This design was run with modified .lib files in place of the original ASAP7 PDK's. Gate delays, capacitances and power were changed (see the excerpt below), so these are not the results of the original ASAP7. The PDK's .lef, .gds and wire RC files are unchanged.

<file path="config.mk">
export PLATFORM = asap7
export DESIGN_NAME = bg_scroll_renderer
export DESIGN_NICKNAME = d
export VERILOG_FILES = /design/src/rtl/bg_render_pkg.sv /design/src/rtl/bg_palette_ram.sv /design/src/rtl/bg_scroll_renderer.sv
export SDC_FILE = /design/constraint.sdc
export NUM_CORES = 1
export LEC_CHECK = 0
export BUFFER_PORTS_ARGS = -buffer_cell BUFx4_ASAP7_75t_R
export CAP_MARGIN = 20
export CORE_ASPECT_RATIO = 1.2
export CORE_UTILIZATION = 35
export CORNER = TC
export CTS_BUF_LIST = BUFx4_ASAP7_75t_R BUFx8_ASAP7_75t_R
export DETAILED_ROUTE_END_ITERATION = 6
export PLACE_DENSITY = 0.55
export SETUP_SLACK_MARGIN = 30.0
export SYNTH_ARGS = -nofsm -noshare
export SYNTH_HDL_FRONTEND = slang
export SYNTH_SLANG_ARGS = --single-unit
export TC_NLDM_LIB_FILES = /design/modified/asap7sc7p5t_AO_RVT_TT_nldm_211120.lib /design/modified/asap7sc7p5t_INVBUF_RVT_TT_nldm_220122.lib /design/modified/asap7sc7p5t_OA_RVT_TT_nldm_211120.lib /design/modified/asap7sc7p5t_SIMPLE_RVT_TT_nldm_211120.lib /design/modified/asap7sc7p5t_SEQ_RVT_TT_nldm_220123.lib
</file>
<file path="constraint.sdc">
# times in ps, capacitances in fF
create_clock -name vga_clk -period 1508 [get_ports vga_clk]
set_input_delay 226.2 -clock vga_clk [delete_from_list [all_inputs] [get_ports vga_clk]]
set_output_delay 226.2 -clock vga_clk [all_outputs]
set_load 10 [all_outputs]
</file>
<file path="src/rtl/bg_render_pkg.sv">
// Shared types and constants for the scrolling background renderer.
package bg_render_pkg;
  localparam int PAL_ENTRY_W = 12;
  localparam int FADE_MAX    = 15;

  typedef struct packed {
    logic [3:0] r;
    logic [3:0] g;
    logic [3:0] b;
  } rgb12_t;

  typedef enum logic [1:0] {F_IDLE, F_STEP, F_HOLD} fade_state_t;

  function automatic logic [3:0] sat_sub4(input logic [3:0] a, input logic [3:0] b);
    return (a > b) ? (a - b) : 4'd0;
  endfunction
endpackage

</file>
<file path="src/rtl/bg_palette_ram.sv">
// Palette register file: grey-ramp reset, one synchronous write port, one registered read port.
module bg_palette_ram
  import bg_render_pkg::*;
#(
  parameter int IDX_W = 4
) (
  input  logic             clk,
  input  logic             reset_n,
  input  logic             we,
  input  logic [IDX_W-1:0] waddr,
  input  rgb12_t           wdata,
  input  logic [IDX_W-1:0] raddr,
  output rgb12_t           rdata
);
  localparam int N = 1 << IDX_W;

  rgb12_t [N-1:0] pal_q, pal_d;
  rgb12_t         rdata_q, rdata_d;

  // Read samples the pre-write contents, so a same-cycle write/read returns the old entry.
  always_comb begin
    pal_d = pal_q;
    if (we) pal_d[waddr] = wdata;
    rdata_d = pal_q[raddr];
  end

  always_ff @(posedge clk) begin
    if (!reset_n) begin
      for (int i = 0; i < N; i++) pal_q[i] <= '{r: 4'(i), g: 4'(i), b: 4'(i)};
      rdata_q <= '0;
    end else begin
      pal_q   <= pal_d;
      rdata_q <= rdata_d;
    end
  end

  assign rdata = rdata_q;
endmodule

</file>
<file path="src/rtl/bg_scroll_renderer.sv">
// Upscaled, vertically scrolling palettised background; latency ROM_LAT+3.
// Optional BG_FADE_EN adds a per-frame fade-to/from-black controller.
module bg_scroll_renderer
  import bg_render_pkg::*;
#(
  parameter int SRC_W       = 320,
  parameter int SRC_H       = 240,
  parameter int SCALE_SHIFT = 1,
  parameter int ADDR_W      = 17,
  parameter int IDX_W       = 4,
  parameter int ROM_LAT     = 1
) (
  input  logic              vga_clk,
  input  logic              reset_n,
  input  logic [9:0]        DrawX,
  input  logic [9:0]        DrawY,
  input  logic              blank,
  input  logic              frame_start,
  input  logic              scroll_en,
  input  logic [3:0]        scroll_speed,
  input  logic              pal_we,
  input  logic [IDX_W-1:0]  pal_waddr,
  input  logic [11:0]       pal_wdata,
`ifdef BG_FADE_EN
  input  logic              fade_req,
  input  logic              fade_dir,
  output logic              fade_busy,
`endif
  output logic [ADDR_W-1:0] rom_address,
  input  logic [IDX_W-1:0]  rom_q,
  output logic [3:0]        red,
  output logic [3:0]        green,
  output logic [3:0]        blue
);
  localparam int OFF_W  = (SRC_H > 1) ? $clog2(SRC_H) : 1;
  localparam int STAGES = ROM_LAT + 1;

  logic [OFF_W-1:0]  offset_q, offset_d;
  logic [OFF_W:0]    off_sum;
  logic [9:0]        sx, sy;
  logic [10:0]       ry;
  logic              oob_a;
  logic [ADDR_W-1:0] addr_q, addr_d;
  logic [STAGES:0]   blank_pipe_q, blank_pipe_d, oob_pipe_q, oob_pipe_d;
  rgb12_t            pal_rd, faded, rgb_q, rgb_d;

  // Offset stays below SRC_H and speed <= 15, so one conditional subtract wraps it.
  always_comb begin
    off_sum  = {1'b0, offset_q} + (OFF_W+1)'(scroll_speed);
    offset_d = offset_q;
    if (frame_start && scroll_en)
      offset_d = (off_sum >= (OFF_W+1)'(SRC_H)) ? OFF_W'(off_sum - (OFF_W+1)'(SRC_H))
                                                : off_sum[OFF_W-1:0];
  end

  always_comb begin
    sx    = DrawX >> SCALE_SHIFT;
    sy    = DrawY >> SCALE_SHIFT;
    oob_a = (32'(sx) >= SRC_W) || (32'(sy) >= SRC_H);
    ry    = {1'b0, sy} + 11'(offset_q);
    if (32'(ry) >= SRC_H) ry = ry - 11'(SRC_H);
    addr_d = oob_a ? '0 : (ADDR_W'(ry) * ADDR_W'(SRC_W) + ADDR_W'(sx));
    blank_pipe_d = {blank_pipe_q[STAGES-1:0], blank};
    oob_pipe_d   = {oob_pipe_q[STAGES-1:0], oob_a};
  end

  bg_palette_ram #(.IDX_W(IDX_W)) u_pal (
    .clk     (vga_clk),
    .reset_n (reset_n),
    .we      (pal_we),
    .waddr   (pal_waddr),
    .wdata   (pal_wdata),
    .raddr   (rom_q),
    .rdata   (pal_rd)
  );

`ifdef BG_FADE_EN
  fade_state_t fade_state_q;
  logic [3:0]  fade_level_q;
  logic        fade_dir_q, fade_busy_q;

  always_ff @(posedge vga_clk) begin
    if (!reset_n) begin
      fade_state_q <= F_IDLE;
      fade_level_q <= '0;
      fade_dir_q   <= 1'b0;
      fade_busy_q  <= 1'b0;
    end else begin
      case (fade_state_q)
        F_IDLE: if (fade_req) begin
          fade_dir_q   <= fade_dir;
          fade_state_q <= F_STEP;
          fade_busy_q  <= 1'b1;
        end
        F_STEP: if (frame_start) begin
          if (fade_dir_q ? (fade_level_q == 4'(FADE_MAX)) : (fade_level_q == 4'd0)) begin
            fade_state_q <= F_HOLD;
          end else begin
            fade_level_q <= fade_dir_q ? (fade_level_q + 4'd1) : (fade_level_q - 4'd1);
            if (fade_dir_q ? (fade_level_q == 4'(FADE_MAX-1)) : (fade_level_q == 4'd1))
              fade_state_q <= F_HOLD;
          end
        end
        F_HOLD: begin
          fade_state_q <= F_IDLE;
          fade_busy_q  <= 1'b0;
        end
        default: fade_state_q <= F_IDLE;
      endcase
    end
  end

  assign fade_busy = fade_busy_q;
`endif

  always_comb begin
    faded = pal_rd;
`ifdef BG_FADE_EN
    faded.r = sat_sub4(pal_rd.r, fade_level_q);
    faded.g = sat_sub4(pal_rd.g, fade_level_q);
    faded.b = sat_sub4(pal_rd.b, fade_level_q);
`endif
    rgb_d = (blank_pipe_q[STAGES] && !oob_pipe_q[STAGES]) ? faded : '0;
  end

  always_ff @(posedge vga_clk) begin
    if (!reset_n) begin
      offset_q     <= '0;
      addr_q       <= '0;
      blank_pipe_q <= '0;
      oob_pipe_q   <= '0;
      rgb_q        <= '0;
    end else begin
      offset_q     <= offset_d;
      addr_q       <= addr_d;
      blank_pipe_q <= blank_pipe_d;
      oob_pipe_q   <= oob_pipe_d;
      rgb_q        <= rgb_d;
    end
  end

  assign rom_address = addr_q;
  assign red         = rgb_q.r;
  assign green       = rgb_q.g;
  assign blue        = rgb_q.b;
endmodule
</file>
<file path="asap7_excerpts/config.mk">
# From asap7/config.mk (excerpt)
# A value set with ?= is a default, which the design's own settings replace.
export DONT_USE_CELLS          = *x1p*_ASAP7* *xp*_ASAP7*
export DONT_USE_CELLS          += SDF* ICG*
export IO_PLACER_H             ?= M4
export IO_PLACER_V             ?= M5
export PLACE_DENSITY ?= 0.60
export MIN_ROUTING_LAYER       ?= M2
export MIN_CLK_ROUTING_LAYER   ?= M4
export MAX_ROUTING_LAYER       ?= M7
</file>
<file path="asap7_excerpts/tech.lef">
# From asap7/lef/asap7_tech_1x_201209.lef (excerpt)
LAYER M1
  TYPE ROUTING ;
  DIRECTION VERTICAL ;
  PITCH 0.036 ;
  WIDTH 0.018 ;
END M1
LAYER M2
  TYPE ROUTING ;
  DIRECTION HORIZONTAL ;
  WIDTH 0.018 ;
  PITCH 0.045 0.036 ;
END M2
LAYER M3
  TYPE ROUTING ;
  DIRECTION VERTICAL ;
  PITCH 0.036 ;
  WIDTH 0.018 ;
END M3
LAYER M4
  TYPE ROUTING ;
  DIRECTION HORIZONTAL ;
  PITCH 0.048 ;
  WIDTH 0.024 ;
END M4
LAYER M5
  TYPE ROUTING ;
  DIRECTION VERTICAL ;
  PITCH 0.048 ;
  WIDTH 0.024 ;
END M5
LAYER M6
  TYPE ROUTING ;
  DIRECTION HORIZONTAL ;
  PITCH 0.064 ;
  WIDTH 0.032 ;
END M6
LAYER M7
  TYPE ROUTING ;
  DIRECTION VERTICAL ;
  PITCH 0.064 ;
  WIDTH 0.032 ;
  TYPE ROUTING ;
  DIRECTION VERTICAL ;
END M7
# From asap7/lef/asap7sc7p5t_28_R_1x_220121a.lef (excerpt)
SITE asap7sc7p5t
  CLASS CORE ;
  SIZE 0.054 BY 0.270 ;
END asap7sc7p5t
</file>
<file path="asap7_excerpts/setRC.tcl">
# From asap7/setRC.tcl (excerpt)
# kohm/um and fF/um, for estimates until the routed wires are extracted.
set_layer_rc -layer M2 -resistance 4.62311E-02 -capacitance 1.84542E-01
set_layer_rc -layer M3 -resistance 3.63251E-02 -capacitance 1.53955E-01
set_layer_rc -layer M4 -resistance 2.03083E-02 -capacitance 1.89434E-01
set_layer_rc -layer M5 -resistance 1.93005E-02 -capacitance 1.71593E-01
set_layer_rc -layer M6 -resistance 1.18619E-02 -capacitance 1.76146E-01
set_layer_rc -layer M7 -resistance 1.25311E-02 -capacitance 1.47030E-01
set_wire_rc -signal -resistance 3.23151E-02 -capacitance 1.73323E-01
set_wire_rc -clock -resistance 5.13971E-02 -capacitance 1.44549E-01
</file>
<file path="asap7_excerpts/modified/cells.lib">
/* modified .lib (not the original values) */
/* Excerpt of the modified library that the flow read. It holds, for a selection of cell families,
   the type with the most instances after synthesis of run 1. It also covers part of the worst setup
   path after layout of run 1. Some of that path's arcs have their delay table, with only the index
   points near the path's slews and loads. Of an arc's conditions, only those that set its delay on
   the path are kept. The other tables are samples, cut to their first index points. Units and
   nominal conditions, the same in each file, are given once. Other cells, attributes and tables are
   omitted. */
/* /design/modified/asap7sc7p5t_AO_RVT_TT_nldm_211120.lib (modified) */
library (asap7sc7p5t_AO_RVT_TT_nldm_211120) {
  delay_model : table_lookup;
  capacitive_load_unit (1,ff);
  leakage_power_unit : "1pW";
  time_unit : "1ps";
  voltage_unit : "1V";
  input_threshold_pct_fall : 50;
  input_threshold_pct_rise : 50;
  nom_voltage : 0.7;
  output_threshold_pct_fall : 50;
  output_threshold_pct_rise : 50;
  slew_lower_threshold_pct_fall : 10;
  slew_lower_threshold_pct_rise : 10;
  slew_upper_threshold_pct_fall : 90;
  slew_upper_threshold_pct_rise : 90;
  lu_table_template (delay_template_7x7_x1) {
    variable_1 : input_net_transition;
    variable_2 : total_output_net_capacitance;
  }
  cell (AO21x1_ASAP7_75t_R) {
    area : 0.08748;
    leakage_power () {
      value : 63.0932;
    }
    pin (Y) {
      direction : output;
      function : "(A1 * A2) + (B)";
    }
    pin (A1) {
      direction : input;
      capacitance : 0.66723;
      rise_capacitance : 0.66723;
      fall_capacitance : 0.656975;
    }
    pin (A2) {
      direction : input;
      capacitance : 0.684024;
      rise_capacitance : 0.684024;
      fall_capacitance : 0.683532;
    }
    pin (B) {
      direction : input;
      capacitance : 0.684884;
      rise_capacitance : 0.677412;
      fall_capacitance : 0.684884;
    }
  }
  cell (AOI211x1_ASAP7_75t_R) {
    area : 0.17496;
    pin (Y) {
      direction : output;
      function : "(!A1 * !B * !C) + (!A2 * !B * !C)";
      timing () {
        related_pin : "A1";
        timing_sense : negative_unate;
        timing_type : combinational;
        cell_rise (delay_template_7x7_x1) {
          index_1 ("10, 20, 40");
          index_2 ("0.72, 1.44");
          values ( \
            "15.6093, 20.1114", \
            "17.9283, 22.485", \
            "21.2191, 26.3264" \
          );
        }
      }
    }
    pin (A1) {
      direction : input;
      capacitance : 0.985622;
      rise_capacitance : 0.976033;
      fall_capacitance : 0.985622;
    }
    pin (A2) {
      direction : input;
      capacitance : 1.08607;
      rise_capacitance : 1.06713;
      fall_capacitance : 1.08607;
    }
    pin (B) {
      direction : input;
      capacitance : 1.05681;
      rise_capacitance : 1.04036;
      fall_capacitance : 1.05681;
    }
    pin (C) {
      direction : input;
      capacitance : 1.15703;
      rise_capacitance : 1.15703;
      fall_capacitance : 1.15621;
    }
  }
}
/* /design/modified/asap7sc7p5t_INVBUF_RVT_TT_nldm_220122.lib (modified) */
library (asap7sc7p5t_INVBUF_RVT_TT_nldm_211120) {
  lu_table_template (delay_template_7x7_x1) {
    variable_1 : input_net_transition;
    variable_2 : total_output_net_capacitance;
  }
  cell (BUFx2_ASAP7_75t_R) {
    area : 0.0729;
    leakage_power () {
      value : 76.3986;
    }
    pin (Y) {
      direction : output;
      function : "A";
    }
    pin (A) {
      direction : input;
      capacitance : 0.587707;
      rise_capacitance : 0.587707;
      fall_capacitance : 0.587653;
    }
  }
  cell (BUFx4_ASAP7_75t_R) {
    area : 0.10206;
    pin (Y) {
      direction : output;
      function : "A";
      timing () {
        related_pin : "A";
        timing_sense : positive_unate;
        timing_type : combinational;
        cell_fall (delay_template_7x7_x1) {
          index_1 ("5, 10");
          index_2 ("2.88, 5.76, 11.52");
          values ( \
            "21.7745, 24.801, 29.7299", \
            "23.1521, 26.161, 31.0907" \
          );
        }
      }
    }
    pin (A) {
      direction : input;
      capacitance : 0.592626;
      rise_capacitance : 0.592626;
      fall_capacitance : 0.592453;
    }
  }
  cell (INVx1_ASAP7_75t_R) {
    area : 0.04374;
    leakage_power () {
      value : 30.6953;
    }
    pin (Y) {
      direction : output;
      function : "!A";
      timing () {
        related_pin : "A";
        timing_sense : negative_unate;
        timing_type : combinational;
        cell_fall (delay_template_7x7_x1) {
          index_1 ("20, 40, 80");
          index_2 ("1.44, 2.88");
          values ( \
            "10.432, 14.3533", \
            "13.9016, 19.1749", \
            "18.5, 25.8933" \
          );
        }
      }
    }
    pin (A) {
      direction : input;
      capacitance : 0.824504;
      rise_capacitance : 0.824504;
      fall_capacitance : 0.824131;
    }
  }
}
/* /design/modified/asap7sc7p5t_OA_RVT_TT_nldm_211120.lib (modified) */
library (asap7sc7p5t_OA_RVT_TT_nldm_211120) {
  lu_table_template (delay_template_7x7_x1) {
    variable_1 : input_net_transition;
    variable_2 : total_output_net_capacitance;
  }
  power_lut_template (power_template_7x7_x1) {
    variable_1 : input_transition_time;
    variable_2 : total_output_net_capacitance;
  }
  cell (OA211x2_ASAP7_75t_R) {
    area : 0.11664;
    leakage_power () {
      value : 83.9764;
    }
    pin (Y) {
      direction : output;
      function : "(A1 * B * C) + (A2 * B * C)";
      timing () {
        related_pin : "A1";
        timing_sense : positive_unate;
        timing_type : combinational;
        cell_rise (delay_template_7x7_x1) {
          index_1 ("5, 10, 20");
          index_2 ("1.44, 2.88");
          values ( \
            "23.4443, 27.1753", \
            "24.7, 28.4357", \
            "27.4582, 31.1804" \
          );
        }
      }
      internal_power () {
        related_pin : "C";
        when : "(!A1 * A2 * B)";
        rise_power (power_template_7x7_x1) {
          index_1 ("5, 10");
          index_2 ("1.44, 2.88");
          values ( \
            "0.160557, 0.165831", \
            "0.158875, 0.164268" \
          );
        }
      }
    }
    pin (A1) {
      direction : input;
      capacitance : 0.444164;
      rise_capacitance : 0.439642;
      fall_capacitance : 0.444164;
    }
    pin (A2) {
      direction : input;
      capacitance : 0.470386;
      rise_capacitance : 0.470152;
      fall_capacitance : 0.470386;
    }
    pin (B) {
      direction : input;
      capacitance : 0.358369;
      rise_capacitance : 0.358369;
      fall_capacitance : 0.35267;
    }
    pin (C) {
      direction : input;
      capacitance : 0.368053;
      rise_capacitance : 0.368053;
      fall_capacitance : 0.360229;
    }
  }
}
/* /design/modified/asap7sc7p5t_SIMPLE_RVT_TT_nldm_211120.lib (modified) */
library (asap7sc7p5t_SIMPLE_RVT_TT_nldm_211120) {
  lu_table_template (delay_template_7x7_x1) {
    variable_1 : input_net_transition;
    variable_2 : total_output_net_capacitance;
  }
  power_lut_template (power_template_7x7_x1) {
    variable_1 : input_transition_time;
    variable_2 : total_output_net_capacitance;
  }
  cell (AND2x2_ASAP7_75t_R) {
    area : 0.08748;
    leakage_power () {
      value : 94.3652;
    }
    pin (Y) {
      direction : output;
      function : "(A * B)";
      timing () {
        related_pin : "B";
        timing_sense : positive_unate;
        timing_type : combinational;
        cell_rise (delay_template_7x7_x1) {
          index_1 ("20, 40");
          index_2 ("1.44, 2.88");
          values ( \
            "25.7764, 29.6057", \
            "31.2286, 35.1515" \
          );
        }
      }
    }
    pin (A) {
      direction : input;
      capacitance : 0.488159;
      rise_capacitance : 0.488159;
      fall_capacitance : 0.474804;
    }
    pin (B) {
      direction : input;
      capacitance : 0.531585;
      rise_capacitance : 0.531285;
      fall_capacitance : 0.531585;
    }
  }
  cell (FAx1_ASAP7_75t_R) {
    area : 0.20412;
    leakage_power () {
      value : 210.067;
    }
    pin (CON) {
      direction : output;
      function : "(!A * !B) + (!A * !CI) + (!B * !CI)";
      timing () {
        related_pin : "B";
        timing_sense : negative_unate;
        timing_type : combinational;
        when : "(!A * CI)";
        cell_rise (delay_template_7x7_x1) {
          index_1 ("20, 40, 80");
          index_2 ("2.88, 5.76");
          values ( \
            "41.6359, 63.7751", \
            "47.8415, 70.0328", \
            "60.9262, 83.2944" \
          );
        }
      }
    }
    pin (SN) {
      direction : output;
      function : "(A * B * !CI) + (A * !B * CI) + (!A * B * CI) + (!A * !B * !CI)";
    }
    pin (A) {
      direction : input;
      capacitance : 2.33851;
      rise_capacitance : 2.33381;
      fall_capacitance : 2.33851;
    }
    pin (B) {
      direction : input;
      capacitance : 2.55579;
      rise_capacitance : 2.5547;
      fall_capacitance : 2.55579;
    }
    pin (CI) {
      direction : input;
      capacitance : 1.91291;
      rise_capacitance : 1.91014;
      fall_capacitance : 1.91291;
    }
  }
  cell (NAND2x1_ASAP7_75t_R) {
    area : 0.08748;
    leakage_power () {
      value : 48.3548;
    }
    pin (Y) {
      direction : output;
      function : "(!A) + (!B)";
      timing () {
        related_pin : "A";
        timing_sense : negative_unate;
        timing_type : combinational;
        cell_rise (delay_template_7x7_x1) {
          index_1 ("5, 10, 20");
          index_2 ("0.72, 1.44, 2.88");
          values ( \
            "7.57528, 9.73915, 13.9596", \
            "8.82752, 11.0624, 15.2688", \
            "11.498, 13.6908, 17.9493" \
          );
        }
      }
      internal_power () {
        related_pin : "B";
        rise_power (power_template_7x7_x1) {
          index_1 ("5, 10, 20");
          index_2 ("0.72, 1.44, 2.88");
          values ( \
            "0.228796, 0.237897, 0.245269", \
            "0.219795, 0.226926, 0.235174", \
            "0.210891, 0.216316, 0.224535" \
          );
        }
      }
    }
    pin (A) {
      direction : input;
      capacitance : 1.27734;
      rise_capacitance : 1.27734;
      fall_capacitance : 1.23062;
    }
    pin (B) {
      direction : input;
      capacitance : 1.27753;
      rise_capacitance : 1.27561;
      fall_capacitance : 1.27753;
    }
  }
  cell (NOR2x1_ASAP7_75t_R) {
    area : 0.08748;
    leakage_power () {
      value : 51.6996;
    }
    pin (Y) {
      direction : output;
      function : "(!A * !B)";
      timing () {
        related_pin : "B";
        timing_sense : negative_unate;
        timing_type : combinational;
        cell_fall (delay_template_7x7_x1) {
          index_1 ("80, 160, 320");
          index_2 ("1.44, 2.88, 5.76, 11.52");
          values ( \
            "19.9896, 27.0304, 37.501, 53.6819", \
            "26.8356, 36.4146, 50.8897, 72.4558", \
            "36.2549, 49.0377, 68.8867, 97.8732" \
          );
        }
      }
    }
    pin (A) {
      direction : input;
      capacitance : 1.15156;
      rise_capacitance : 1.1083;
      fall_capacitance : 1.15156;
    }
    pin (B) {
      direction : input;
      capacitance : 1.16976;
      rise_capacitance : 1.16976;
      fall_capacitance : 1.16692;
    }
  }
  cell (OR2x2_ASAP7_75t_R) {
    area : 0.08748;
    leakage_power () {
      value : 139.673;
    }
    pin (Y) {
      direction : output;
      function : "(A) + (B)";
    }
    pin (A) {
      direction : input;
      capacitance : 0.481381;
      rise_capacitance : 0.470685;
      fall_capacitance : 0.481381;
    }
    pin (B) {
      direction : input;
      capacitance : 0.494726;
      rise_capacitance : 0.494726;
      fall_capacitance : 0.493581;
    }
  }
  cell (OR3x1_ASAP7_75t_R) {
    area : 0.08748;
    pin (Y) {
      direction : output;
      function : "(A) + (B) + (C)";
      timing () {
        related_pin : "A";
        timing_sense : positive_unate;
        timing_type : combinational;
        cell_rise (delay_template_7x7_x1) {
          index_1 ("40, 80");
          index_2 ("5.76, 11.52");
          values ( \
            "46.3794, 71.3871", \
            "51.8719, 77.0736" \
          );
        }
      }
    }
    pin (A) {
      direction : input;
      capacitance : 0.561934;
      rise_capacitance : 0.561934;
      fall_capacitance : 0.559941;
    }
    pin (B) {
      direction : input;
      capacitance : 0.525409;
      rise_capacitance : 0.514656;
      fall_capacitance : 0.525409;
    }
    pin (C) {
      direction : input;
      capacitance : 0.525681;
      rise_capacitance : 0.513924;
      fall_capacitance : 0.525681;
    }
  }
  cell (XNOR2x2_ASAP7_75t_R) {
    area : 0.16038;
    leakage_power () {
      value : 170.307;
    }
    pin (Y) {
      direction : output;
      function : "(A * B) + (!A * !B)";
      timing () {
        related_pin : "B";
        timing_sense : negative_unate;
        timing_type : combinational;
        when : "!A";
        cell_rise (delay_template_7x7_x1) {
          index_1 ("10, 20, 40");
          index_2 ("5.76, 11.52, 23.04");
          values ( \
            "48.3919, 62.714, 91.1011", \
            "52.1255, 66.4501, 94.8051", \
            "58.2527, 72.5745, 100.909" \
          );
        }
      }
    }
    pin (A) {
      direction : input;
      capacitance : 1.35199;
      rise_capacitance : 1.34607;
      fall_capacitance : 1.35199;
    }
    pin (B) {
      direction : input;
      capacitance : 1.30708;
      rise_capacitance : 1.30708;
      fall_capacitance : 1.16172;
    }
  }
}
/* /design/modified/asap7sc7p5t_SEQ_RVT_TT_nldm_220123.lib (modified) */
library (asap7sc7p5t_SEQ_RVT_TT_nldm_220123) {
  lu_table_template (delay_template_7x7) {
    variable_1 : input_net_transition;
    variable_2 : total_output_net_capacitance;
  }
  power_lut_template (passive_power_template_7x1) {
    variable_1 : input_transition_time;
  }
  cell (DFFHQNx1_ASAP7_75t_R) {
    area : 0.2916;
    leakage_power () {
      value : 144.734;
    }
    pin (QN) {
      direction : output;
      function : "IQN";
      timing () {
        related_pin : "CLK";
        timing_sense : non_unate;
        timing_type : rising_edge;
        cell_rise (delay_template_7x7) {
          index_1 ("5, 10, 20");
          index_2 ("0.72, 1.44");
          values ( \
            "38.4462, 42.442", \
            "39.8613, 43.8616", \
            "42.5331, 46.5345" \
          );
        }
      }
    }
    pin (CLK) {
      direction : input;
      capacitance : 0.52221;
      rise_capacitance : 0.521914;
      fall_capacitance : 0.52221;
      internal_power () {
        when : "(!D * !QN)";
        fall_power (passive_power_template_7x1) {
          index_1 ("5, 10");
          values ( \
            "0.45907, 0.456324" \
          );
        }
      }
    }
    pin (D) {
      direction : input;
      capacitance : 0.614704;
      rise_capacitance : 0.614704;
      fall_capacitance : 0.611277;
    }
    ff (IQN,IQNN) {
      clocked_on : "CLK";
      next_state : "!D";
    }
  }
}
</file>
# results with the modified .lib
; ---- Yosys cells after proc, flatten, opt, wreduce, memory -nomap -nowiden
; Index checks and enable logic that the tools add are counted.
[classes]
add_sub_neg = 5
mul = 1
magnitude_cmp = 7
n_mux = 7
bitwise_logic = 1
n_reduce_logical = 7
[ops]
columns = cell, n
row1 = bitwise mux 192 bit, 1
row2 = binary-select mux 12 bit (select 4 bit), 1
row3 = demux 12 bit (select 4 bit), 1
row4 = two-way mux 12 bit, 2
row5 = greater-or-equal comparator 9 x 8 -> 1 bit (second input constant), 2
row6 = adder 17 x 9 -> 17 bit, 1
row7 = multiplier 11 x 3 -> 11 bit (second input constant), 1
row8 = two-way mux 11 bit, 1
row9 = subtractor 10 x 8 -> 11 bit (second input constant), 1
row10 = adder 9 x 8 -> 10 bit, 1
row11 = greater-or-equal comparator 10 x 8 -> 1 bit (second input constant), 1
row12 = less-than comparator 4 x 5 -> 1 bit (second input constant), 2
row13 = adder 8 x 4 -> 9 bit, 1
row14 = greater-or-equal comparator 9 bit (second input constant), 1
row15 = two-way mux 8 bit, 1
row16 = subtractor 8 bit (second input constant), 1
row17 = greater-or-equal comparator 4 x 1 -> 1 bit (second input constant), 1
row18 = logical AND 1 bit, 3
row19 = AND reduction 2 bit, 1
row20 = OR reduction 2 bit, 1
row21 = zero test 1 bit, 1
row22 = logical OR 1 bit, 1
row23 = NOT 1 bit, 1
[totals]
ff_bits = 247
in_bits = 50
out_inout_bits = 29

; ---- Longest topological paths before layout
; Gate-level depths: netlist of run 1.
[depth]
depth_word = 5
ltp_mapped = 20
ltp_nobuf = 19

; ---- Hierarchy
; From an unflattened synthesis of run 1, not the netlist that was laid out.
[unflattened]
cells_unflattened = 1591
hier_area_um2 = 198.580
[modules_own_cells]
columns = module, n_inst, cells_each, area_per_inst_um2, seq_area_each_um2
row1 = bg_palette_ram, 1, 1200, 150.655, 59.486
row2 = bg_scroll_renderer, 1, 391, 47.924, 12.539

; ---- Worst setup path before layout of run 1
; Ideal clock, no wire load.
[synth_path]
path_type = input port to flip-flop
startpoint = input port DrawY[1]
endpoint = register addr_q[14], in the netlist rom_address[14]
t_arrival_ps = 896.5
t_required_ps = 1492.8
path_slack_ps = 596.4
cell_stages = 17
path_buffers = 0
path_cell_list = AND2x2 -> FAx1 -> INVx1 -> MAJx2 -> MAJx2 -> AOI211x1 -> XNOR2x2 -> AOI21x1 -> XNOR2x2 -> FAx1 -> OR2x2 -> MAJx2 -> AND2x2 -> XOR2x2 -> OR4x1 -> XOR2x2 -> AND2x2
[synth_via]
elab_chain_len = 5
elab_cells_between_ends = 9
[synth_rtl]
columns = element, line
row1 = from (decl), bg_scroll_renderer.sv:16  ; input logic [9:0] DrawY,
row2 = adder 9 x 8 -> 10 bit, bg_scroll_renderer.sv:60  ; ry = {1'b0, sy} + 11'(offset_q);
row3 = subtractor 10 x 8 -> 11 bit / greater-or-equal comparator 10 x 8 -> 1 bit (equally long branches), bg_scroll_renderer.sv:61  ; if (32'(ry) >= SRC_H) ry = ry - 11'(SRC_H);
row4 = two-way mux 11 bit, bg_scroll_renderer.sv:61
row5 = multiplier 11 x 3 -> 11 bit, bg_scroll_renderer.sv:62  ; addr_d = oob_a ? '0 : (ADDR_W'(ry) * ADDR_W'(SRC_W) + ADDR_W'(sx));
row6 = adder 17 x 9 -> 17 bit, bg_scroll_renderer.sv:62
row7 = to (signal assigned), bg_scroll_renderer.sv:135  ; addr_q <= addr_d;
row8 = to (decl), bg_scroll_renderer.sv:43  ; logic [ADDR_W-1:0] addr_q, addr_d;
; Several ways; a longest one is shown, not always the timed one.
; A chain may end at the register's enable or synchronous reset.

; ---- Worst setup path in the final report of run 1
[layout_path]
startpoint = input port DrawY[1]
endpoint = register addr_q[16], in the netlist rom_address[16]
; Same word-level chain as after synthesis.

; ---- The excerpt's cells in the synthesized netlist of run 1
[synth_cell_usage]
columns = cell, n, area_um2
row1 = NAND2x1, 278, 24.319
row2 = DFFHQNx1, 247, 72.025
row3 = BUFx2, 219, 15.965
row4 = OA211x2, 178, 20.762
row5 = AO21x1, 148, 12.947
row6 = INVx1, 142, 6.211
row7 = OR2x2, 95, 8.311
row8 = AND2x2, 66, 5.774
row9 = OR3x1, 53, 4.636
row10 = XNOR2x2, 32, 5.132
row11 = NOR2x1, 28, 2.449
row12 = FAx1, 7, 1.429
row13 = AOI211x1, 4, 0.700
row14 = types not in the excerpt (27), 162, 19.654
row15 = all cells, 1659, 200.315

; ---- Cell delays on the worst setup path of the routed design of run 1
; Extracted parasitics: loads include the wires, and delays are computed at the effective capacitance, not at the whole load.
[layout_path_start]
path_type = input port to flip-flop
input_arrival_ps = 226.2
[layout_arcs]
columns = cell, pins, edges, wire_delay_in_ps, input_transition_ps, output_load_fF, cell_delay_ps, out_arrival_ps
row1 = BUFx4, A to Y, fall to fall, 0.1, 0.4, 3.20, 20.7, 247.0
row2 = AND2x2, B to Y, fall to fall, 0.5, 11.6, 2.02, 24.1, 271.6
row3 = FAx1, CI to CON, fall to rise, 0.1, 13.0, 2.36, 33.4, 305.1
row4 = INVx1, A to Y, rise to fall, 0.1, 60.1, 1.59, 16.8, 322.0
row5 = MAJx2, B to Y, fall to fall, 0.1, 19.2, 1.42, 31.9, 354.0
row6 = MAJx2, C to Y, fall to fall, 0.2, 12.2, 7.99, 41.4, 395.6
row7 = XNOR2x2, B to Y, fall to rise, 0.9, 35.3, 8.12, 62.3, 458.8
row8 = OR3x1, A to Y, rise to rise, 0.2, 53.4, 7.76, 56.5, 515.5
row9 = NOR2x1, B to Y, rise to fall, 0.8, 81.7, 5.08, 35.0, 551.2
row10 = AOI21x1, A2 to Y, fall to rise, 0.6, 42.0, 3.04, 30.8, 582.7
row11 = XNOR2x2, A to Y, rise to fall, 0.3, 41.2, 4.00, 61.1, 644.0
row12 = FAx1, B to CON, fall to rise, 0.1, 26.5, 4.38, 54.9, 699.0
row13 = OR2x2, A to Y, rise to rise, 0.6, 93.6, 1.29, 43.5, 743.2
row14 = MAJx2, C to Y, rise to rise, 0.1, 14.2, 3.37, 29.5, 772.8
row15 = AND2x2, B to Y, rise to rise, 0.2, 21.1, 2.60, 29.1, 802.1
row16 = XOR2x2, A to Y, rise to fall, 0.1, 18.5, 0.61, 35.2, 837.4
row17 = OR4x1, D to Y, fall to fall, 0.0, 11.2, 3.37, 55.2, 892.7
row18 = OR4x1, B to Y, fall to fall, 0.5, 36.5, 1.65, 51.0, 944.2
row19 = AOI211x1, A1 to Y, fall to rise, 0.1, 23.1, 0.72, 18.5, 962.8
[layout_capture]
t_arrival_ps = 962.8
t_required_ps = 1560.6
path_slack_ps = 597.8

# results with the modified .lib
==> results, run 1 <==
- The most area-hungry cell type in the Yosys netlist is DFFHQNx1_ASAP7_75t_R.
- Routability-driven placement finished with a final weighted congestion of roughly 0.53.
- Entering global routing, the biggest net connects 87 pins.
- The number of sinks on the clock net is 247.
- The number of gates resized after CTS was 0.
- The TritonCTS clock tree is built.
- The startpoint identified for the worst register-to-register timing path is offset_q[0]$_SDFFE_PN0P_.
- Counting every net in the synthesized netlist gives approximately 1700.
- On the final layout, the worst clock skew is just under 5 ps.
- The share of synthesized area in the top cell type comes to a little over a third.
- The distinct cell type count after synthesis is 40.
- The area overhead of the layout relative to synthesis is 3.30%.
- The first detailed-routing pass took 4 iterations.
- The synthesized instance count is ~1700.
- 0 antenna diodes ended up in the layout.
- The number of buffers between clock root and the deepest sink is 3.
- The endpoint class of the critical path is a flop.
- Each instance of the synthesized netlist takes up on average about 0.12 sq um.
- The area of the core is ~560 sq um.
- In this run the cell area of the synthesized design comes to 200 sq um.
- In this run the horizontal extent of the chip is around 24 um.
- After detailed routing, the number of remaining DRC violations is 0.
- The die outline area is slightly below 700 sq um.
- The tree is rooted in a BUFx8_ASAP7_75t_R.
- The HPWL after detailed placement is 2470 um.
- Across the run, the number of max-cap violations was 0.
- After layout, the design draws a total of 0.000432 W.
- Measured against its own limit, the worst slew margin works out to 16.9%.
- The final-report hold violation count came to 0.
- The routed design could run at a clock period as short as slightly above 900 ps.
- The largest individual stage delay along the critical path comes from the cell XNOR2x2_ASAP7_75t_R.
- The post-layout net count is 1617.
- Along the worst path, the maximum fanout reaches 9.
- The worst path uses roughly three fifths of the clock period.
- The part of the Yosys area used for sequential elements is between 30% and 40%.
- The cell that appears most often on the critical path is MAJx2_ASAP7_75t_R.
- From bottom edge to top edge, the die measures about 28 um.
- The number of hold buffers added after CTS was 0.
- The startpoint of the worst hold path is u_pal.rdata[5]$_SDFF_PN0_.
- The overflow left after global routing is 0.
- The number of global-route vias before repair is 11800.
- The average wire per cell in the routed design is between 2 and 2.5 um.
- Clock latency on the worst-skew pair, taken at its later pin, is approximately 72 ps.
- In this run the count of I/O pins placed on the die edge is slightly below 80.
- The total of buffers placed on input and output ports is 76.
- The data required time of the critical path is approximately 1600 ps.
- The total global routing track utilization is 6.99%.
- After detailed routing, the total wire length is 3980 um.
- Data on the critical path arrives at its endpoint at around 960 ps.
- The maximum vdd drop is 1.06 mV.
- The signal on the critical path passes through BUFx4 -> AND2x2 -> FAx1 -> INVx1 -> MAJx2 -> MAJx2 -> XNOR2x2 -> OR3x1 -> NOR2x1 -> AOI21x1 -> XNOR2x2 -> FAx1 -> OR2x2 -> MAJx2 -> AND2x2 -> XOR2x2 -> OR4x1 -> OR4x1 -> AOI211x1.
- The remaining number of nets flagged by the antenna check after routing is 0.
- The placement row count is 96.
- The number of pins with negative max-slew slack in the final report is 0.
- Summed over all cells, the static leakage comes to 117 nW.
- Setup repair after global routing left no endpoint under its margin.
- After the first detailed-routing iteration, the DRC count stood at 216.
- The critical setup path kind is primary input to flop.
- The via total after detailed routing is around 13000.
- Post-CTS timing repair inserted 0 buffers for setup.
- The kind of start point of the critical path is a primary input.
- The initial utilization of the core area, before any placement, comes to a little over a third.
- The run finished with clean final reports.
- The via count normalized by instance count is approximately 7.2.
- Based on the critical path, the design can be clocked at up to ~1.1 GHz.
- The wire length of the first global-routing pass is between 6000 and 7000 um.
- Synthesis inferred about 250 register bits.
- In the post-synthesis netlist, the biggest area contributors are DFFHQNx1_ASAP7_75t_R, NAND2x1_ASAP7_75t_R, OA211x2_ASAP7_75t_R, BUFx2_ASAP7_75t_R, AO21x1_ASAP7_75t_R.
- The setup violation total in the final timing report is 0.
- The total power divided by cell area is roughly 2100 nW/um^2.
- The share of post-route cells with drive strength above 1 is around 38%.
- After routing, the total negative slack on setup checks comes to 0 ps.
- For the pin with the worst max-slew slack, the measured transition is approximately 270 ps.
- The Yosys warning count is 1.
- In this run the worst setup path begins at DrawY[1].
- The number of buffers created by CTS is 30.
- The clock transition at the registers of the reported paths is ~13 ps.
- The number of H-tree levels is 1.
- The largest single stage delay on the critical path is between 60 and 70 ps.
- The type of the tightest min-delay check is flop to flop.
## cell usage after synthesis
cell	instances
AO211x2_ASAP7_75t_R	1
AOI21x1_ASAP7_75t_R	8
OR2x2_ASAP7_75t_R	95
AOI211x1_ASAP7_75t_R	4
AND4x1_ASAP7_75t_R	3
OA211x2_ASAP7_75t_R	178
BUFx6f_ASAP7_75t_R	1
AO32x1_ASAP7_75t_R	2
DFFHQNx1_ASAP7_75t_R	247
AND3x1_ASAP7_75t_R	29
OAI21x1_ASAP7_75t_R	18
OAI22x1_ASAP7_75t_R	3
NOR3x1_ASAP7_75t_R	1
AND2x4_ASAP7_75t_R	1
AO21x1_ASAP7_75t_R	148
OR4x1_ASAP7_75t_R	7
BUFx3_ASAP7_75t_R	2
XNOR2x2_ASAP7_75t_R	32
AOI22x1_ASAP7_75t_R	1
OA21x2_ASAP7_75t_R	43
MAJx2_ASAP7_75t_R	5
AOI221x1_ASAP7_75t_R	2
OA22x2_ASAP7_75t_R	1
AND5x1_ASAP7_75t_R	1
NAND2x1_ASAP7_75t_R	278
OR3x1_ASAP7_75t_R	53
XOR2x2_ASAP7_75t_R	16
AO221x1_ASAP7_75t_R	2
OA222x2_ASAP7_75t_R	2
FAx1_ASAP7_75t_R	7
INVx1_ASAP7_75t_R	142
AO31x2_ASAP7_75t_R	6
BUFx2_ASAP7_75t_R	219
AO221x2_ASAP7_75t_R	1
OA221x2_ASAP7_75t_R	1
AO22x1_ASAP7_75t_R	2
NOR2x1_ASAP7_75t_R	28
OR5x1_ASAP7_75t_R	2
AND2x2_ASAP7_75t_R	66
XNOR2x1_ASAP7_75t_R	1
## cell type report
class                      instances  area, sq um
inverter                         142         6.23
sequential                       247         72.0
clock buffer                      48         7.60
timing repair buffer              91         9.13
fill                            2643          357
clock inverter                     8        0.569
tap                              192         5.60
multi-input combinational       1048          106
## path summary, 6_finish.rpt
path                                     end  slack [ps]  depth (start not counted)
setup / recovery  rom_address[16]$_SDFF_PP0_         598                         19
hold / removal           green[1]$_SDFF_PN0_          35                          1
setup reg to reg  rom_address[16]$_SDFF_PP0_         703                         19
hold reg to reg          green[1]$_SDFF_PN0_          35                          1
## per-layer routing
metal | GRT usage, % | up-vias | wire [um]
M5 | 1.37 | 0 | 87
M3 | 14.7 | 427 | 1970
M7 | 0 | - | 0
M4 | 1.15 | 67 | 223
M1 | - | 5179 | -
M6 | 0 | 0 | 0
M2 | 16.6 | 7169 | 1700
## flip-flops by register name (all words and copies together), names as in the netlist
register	cells
blank_pipe_q	3
blue	4
green	4
offset_q	8
oob_pipe_q	3
red	4
rom_address	17
u_pal.pal_q	192
u_pal.rdata	12
## worst max-delay path, delay by kind of cell
family	cells	cell delay (ps)
compound gates	2	49
xor+xnor	3	159
simple gates	7	294
buf+inv	2	38
fa+ha+maj	5	191
## power by group
part           total (W)  internal, W  switching, W
combinational   0.000101    0.0000472     0.0000540
clock           0.000164    0.0000861     0.0000784
sequential      0.000166     0.000162    0.00000382
## stage by stage
step	setup WS [ps]	utilization [%]	hold slack [ps]	cells	cell area [sq um]
6_report	598	36.7	35.2	1776	207
5_1_grt	580	36.7	36.3	1776	207
4_1_cts	598	36.7	35.5	1776	207
3_5_place_dp	524	35.2	39.6	1720	199
3_3_place_gp	527	35.2	39.8	1720	199
2_1_floorplan	596	-	39.1	1659	200
## cell families after synthesis
family                   share of synthesized area [%]
AND/OR/NAND/NOR                                   24.8
adder cells (fa/ha/maj)                           1.04
buffers and inverters                             11.2
AO/OA/AOI/OAI                                     23.0
flip-flops                                        36.0
XOR/XNOR                                          3.93
## layout by cell type (no fill, tap or decap), types with 3 or more instances in the layout
master | netlist | final
XNOR2x2_ASAP7_75t_R | 32 | 32
AND2x2_ASAP7_75t_R | 66 | 66
AND3x1_ASAP7_75t_R | 29 | 29
MAJx2_ASAP7_75t_R | 5 | 5
BUFx8_ASAP7_75t_R | 0 | 37
INVx2_ASAP7_75t_R | 0 | 5
NAND2x1_ASAP7_75t_R | 278 | 278
XOR2x2_ASAP7_75t_R | 16 | 16
OR4x1_ASAP7_75t_R | 7 | 7
OAI21x1_ASAP7_75t_R | 18 | 18
OAI22x1_ASAP7_75t_R | 3 | 3
AOI211x1_ASAP7_75t_R | 4 | 4
AND4x1_ASAP7_75t_R | 3 | 3
BUFx3_ASAP7_75t_R | 2 | 14
AO21x1_ASAP7_75t_R | 148 | 148
AO31x2_ASAP7_75t_R | 6 | 6
OR2x2_ASAP7_75t_R | 95 | 95
OA21x2_ASAP7_75t_R | 43 | 43
INVx1_ASAP7_75t_R | 142 | 141
INVx3_ASAP7_75t_R | 0 | 3
FAx1_ASAP7_75t_R | 7 | 7
NOR2x1_ASAP7_75t_R | 28 | 28
DFFHQNx1_ASAP7_75t_R | 247 | 247
OR3x1_ASAP7_75t_R | 53 | 53
BUFx4_ASAP7_75t_R | 0 | 87
AOI21x1_ASAP7_75t_R | 8 | 8
OA211x2_ASAP7_75t_R | 178 | 178
(Power assumes the default switching activity.)
==> run 2, diff against run 1 <==
--- a/config.mk
+++ b/config.mk
@@ -5,6 +5,7 @@
 export SDC_FILE = /design/constraint.sdc
 export NUM_CORES = 1
 export LEC_CHECK = 0
+export ABC_AREA = 1
 export BUFFER_PORTS_ARGS = -buffer_cell BUFx4_ASAP7_75t_R
 export CAP_MARGIN = 20
 export CORE_ASPECT_RATIO = 1.2
==> constraint.sdc (replaced) <==
# times in ps, capacitances in fF
create_clock -name vga_clk -period 880 [get_ports vga_clk]
set_input_delay 132 -clock vga_clk [delete_from_list [all_inputs] [get_ports vga_clk]]
set_output_delay 132 -clock vga_clk [all_outputs]
set_load 10 [all_outputs]
# results with the modified .lib
==> run 2 against run 1 <==
  * Clock power increased by 67%
  * Clock skew fell by 0.68 ps
  * Largest power group unchanged
  * Non-clock buffer count unchanged
  * Sequential share of layout area barely moved
  * Clock-buffer cell count did not move
  * Largest cell class unchanged
==> results, run 2 <==
- The number of sinks on the clock net is 247 (unchanged).
- The number of global-route vias before repair came to 12200 (+3.4%).
- The dominant register cell in the synthesized netlist is DFFHQNx1_ASAP7_75t_R.
- The later-pin clock latency in the skew report is 73 ps (about the same).
- The synthesized net count is 1713 (-0.17%).
- The synthesized-area fraction occupied by ao, oa, aoi and oai cells is 30.4% (+7.4 points).
- The synthesized design spends more area on one cell type than any other, namely DFFHQNx1_ASAP7_75t_R.
- The endpoint class of the critical path is a flop.
- The power consumption was 0.000751 W (+74%).
- The average wire per cell in the routed design is 2.35 um (+4.9%).
- The total global routing track utilization is 7.73% (+0.74 points).
- In the finished design, the share of the clock period the worst path needs comes to a little under three quarters.
- The area share of fa/ha/maj cells after synthesis is 0.789% (-0.25 points).
- The effective utilization at floorplan is 35.2% (-0.30 points).
- The internal power contribution is 0.000490 W (+66%).
- The most frequent cell after synthesis is DFFHQNx1_ASAP7_75t_R.
- The max-cap check violation count is 0 (unchanged).
- The wire length of the first global-routing pass is 6640 um (+7.7%).
- The worst path in the final design needs a cycle of about 620 ps, including I/O delays and setup.
- The placement row count is 96 (unchanged).
- The commonest cells after synthesis are DFFHQNx1_ASAP7_75t_R, AO21x1_ASAP7_75t_R, NAND2x1_ASAP7_75t_R.
- The distinct cell type count after synthesis is 31 (-23%).
- The area of the core was 561 sq um (-0.50%).
- The average cell area after synthesis is 0.119 sq um (-1.2%).
- The cts-stage hold buffer count is 0 (unchanged).
- The number of buffers between clock root and the deepest sink was 3 (unchanged).
- The post-layout net count is 1659 (+2.6%).
- The worst slew margin relative to its limit was 13.4% (-3.5 points).
- The number of H-tree levels is 1 (unchanged).
- The largest net degree at the start of global routing is 73 (-16%).
- The flip-flop count of the largest register, all copies and words added is 192 (unchanged).
- The remaining number of nets flagged by the antenna check after routing came to 0 (unchanged).
- The final total negative setup slack is 0 ps (unchanged).
- The proportion of netlist area held by the largest area contributor is 36.4% (+0.49 points).
- The post-detailed-placement cell area is 199 sq um (+0.33%).
- The net switching power figure is 0.000261 W (+92%).
- The fraction of power spent switching nets is 34.7% (+3.2 points).
- The width of the die is 23.7 um (-0.61%).
- The cell sitting at the root of the clock tree is a BUFx8_ASAP7_75t_R.
- The total of buffers placed on input and output ports is 76 (unchanged).
- The clock transition at the registers of the reported paths is 13 ps (about the same).
- The maximum fanout along the worst path is 7 (-2).
- The library cells used most frequently in the layout, excluding fill and tap cells, are DFFHQNx1_ASAP7_75t_R, NAND2x1_ASAP7_75t_R, AO21x1_ASAP7_75t_R.
- The final standard cell area without fillers is 207 sq um (+0.14%).
- Setup repair after global routing left no endpoint under its margin.
- The post-synthesis share of cell area spent on xor and xnor gates was 0.811% (-3.1 points).
- The total length of routed wires is 4270 um (+7.2%).
- The static leakage power is 101 nW (-14%).
- The detailed router's first-iteration violation count is 229 (+6.0%).
- The via count normalized by instance count was 7.21 (-0.27%).
- The overflow left after global routing came to 0 (unchanged).
- The total standard cell area after synthesis came to 198 sq um (-1.3%).
- Compared with the post-synthesis result, the final layout area differs by 4.85%.
- The combinational family with the most area after synthesis is compound AO/OA/AOI/OAI gates.
- The kind of start point of the critical path is a primary input.
- The via total after detailed routing was 13100 (+2.0%).
- The register share of total power is 38.0% (-0.5 points).
- The maximum vdd drop is 1.75 mV (+66%).
- The final-report hold violation count is 0 (unchanged).
- The number of pins with negative max-slew slack in the final report is 0 (unchanged).
- The number of buffers created by CTS was 30 (unchanged).
- The boundary pin count is 79 (unchanged).
- Based on the critical path, the design can be clocked at up to 1.60 GHz.
- The total power divided by cell area is 3620 nW/um^2 (+74%).
- The final weighted congestion in routability-driven placement is 0.546 (+3.2%).
- The final worst clock skew came to 4.24 ps (-0.681 ps).
- The share of async-settable or async-resettable flops after synthesis came to 0% (unchanged).
- The number of detailed-route iterations in the first pass is 4 (unchanged).
- The TritonCTS clock tree is built.
- The data required time of the critical path is 945 ps (-615 ps).
- The slew at the pin closest to its max-slew limit is 277 ps (+11.2 ps).
- The part of the Yosys area used for sequential elements is 36.4% (+0.49 points).
- The count of state elements after synthesis is 247 (unchanged).
- The setup violation total in the final timing report was 0 (unchanged).
- The synthesized instance count is 1656 (-0.18%).
- Leaving out fill and tap cells, the most frequent cell in the layout is DFFHQNx1_ASAP7_75t_R.
- The share of post-route cells with drive strength above 1 is 22.0% (-16 points).
- The count of cells resized by post-cts repair is 0 (unchanged).
- The worst reg-to-reg setup slack is 271 ps (-432 ps).
- The run finished with clean final reports.
- The detailed placement HPWL is 2810 um (+14%).
- The Yosys warning count is 1 (unchanged).
- The die outline area is 664 sq um (-1.2%).
- The critical setup path kind is primary input to flop.
- The die span in y is 28.0 um (-0.62%).
- The fraction of power consumed by the clock network is 36.5% (-1.6 points).
- Yosys attributes the largest share of cell area to DFFHQNx1_ASAP7_75t_R, AO21x1_ASAP7_75t_R, NAND2x1_ASAP7_75t_R, OAI21x1_ASAP7_75t_R, OA211x2_ASAP7_75t_R.
- The basic-gate share of the synthesized area counting and, or, nand and nor cells is 19.9% (-4.9 points).
- The share of total power in combinational logic was 25.5% (+2.1 points).
- The number of design rule violations left after detail routing was 0 (unchanged).
- The number of antenna cells inserted was 0 (unchanged).
- Counting flops per register, the top entry is u_pal.pal_q.
- The arrival time at the worst endpoint is 689 ps (-274 ps).
- The number of setup buffers added after CTS was 0 (unchanged).
- The worst hold path belongs to the class flop to flop.
==> run 2: path summary, 6_finish.rpt <==
kind / to / start / cells past startpoint
setup / recovery: rom_address[16]$_SDFF_PP0_ / DrawY[1] / 24
hold reg to reg: blank_pipe_q[1]$_SDFF_PN0_ / blank_pipe_q[0]$_SDFF_PN0_ / 1
setup reg to reg: rom_address[16]$_SDFF_PP0_ / offset_q[1]$_SDFFE_PN0P_ / 22
hold / removal: blank_pipe_q[1]$_SDFF_PN0_ / blank_pipe_q[0]$_SDFF_PN0_ / 1
==> run 2: power by group through the flow <==
stage / combinational, W / clock, W / sequential [W]
3_5_place_dp: 0.000192 / 0 / 0.000293
6_report: 0.000192 / 0.000274 / 0.000285
2_1_floorplan: 0.000171 / 0 / 0.000292
3_3_place_gp: 0.000191 / 0 / 0.000293
4_1_cts: 0.000193 / 0.000279 / 0.000286
5_1_grt: 0.000201 / 0.000290 / 0.000286
==> run 2: cell type report <==
type | count | area [sq um]
clock buffer | 48 | 7.38
clock inverter | 6 | 0.423
fill | 2719 | 354
inverter | 226 | 10.2
multi-input combinational | 1006 | 103
sequential | 247 | 72.0
tap | 192 | 5.60
timing repair buffer | 91 | 9.07
==> run 2: metal layers <==
metal	global-route usage, %	wire [um]	share of wire [%]
M6	0	0	0
M7	0	0	0
M4	1.64	325	7.6
M3	15.7	2070	49
M5	1.37	82	1.9
M2	18.8	1790	42
==> run 2: cells by family (layout without fill, tap and decap cells) <==
group | Yosys count | after routing
buffers and inverters | 403 | 371
AO/OA/AOI/OAI | 573 | 573
flip-flops | 247 | 247
AND/OR/NAND/NOR | 415 | 415
adder cells (fa/ha/maj) | 8 | 8
XOR/XNOR | 10 | 10
==> run 2: per-stage QoR <==
stage               hold WS, ps  instances  setup WS (ps)  utilization [%]
global route               37.3       1816            232             36.9
CTS                        36.1       1816            256             36.9
detailed placement         39.4       1762            180             35.5
finish                     35.2       1816            256             36.9
floorplan                  39.1       1656            265                -
global placement           39.6       1762            184             35.5
==> run 2: critical path, cell delays in order <==
cell and delay [ps]:
BUFx4_ASAP7_75t_R 20, INVx1_ASAP7_75t_R 8, NOR2x1_ASAP7_75t_R 14, FAx1_ASAP7_75t_R 68
OAI21x1_ASAP7_75t_R 29, NAND2x1_ASAP7_75t_R 20, NAND2x2_ASAP7_75t_R 17, INVx3_ASAP7_75t_R 14
OAI21x1_ASAP7_75t_R 19, OAI21x1_ASAP7_75t_R 54, NOR2x1_ASAP7_75t_R 31, OAI21x1_ASAP7_75t_R 27
NAND2x1_ASAP7_75t_R 18, FAx1_ASAP7_75t_R 47, INVx1_ASAP7_75t_R 30, MAJx2_ASAP7_75t_R 36
OAI21x1_ASAP7_75t_R 12, OAI21x1_ASAP7_75t_R 15, NAND2x1_ASAP7_75t_R 13, NAND2x1_ASAP7_75t_R 11
NOR3x1_ASAP7_75t_R 17, NOR2x1_ASAP7_75t_R 11, OAI21x1_ASAP7_75t_R 11, INVx1_ASAP7_75t_R 7
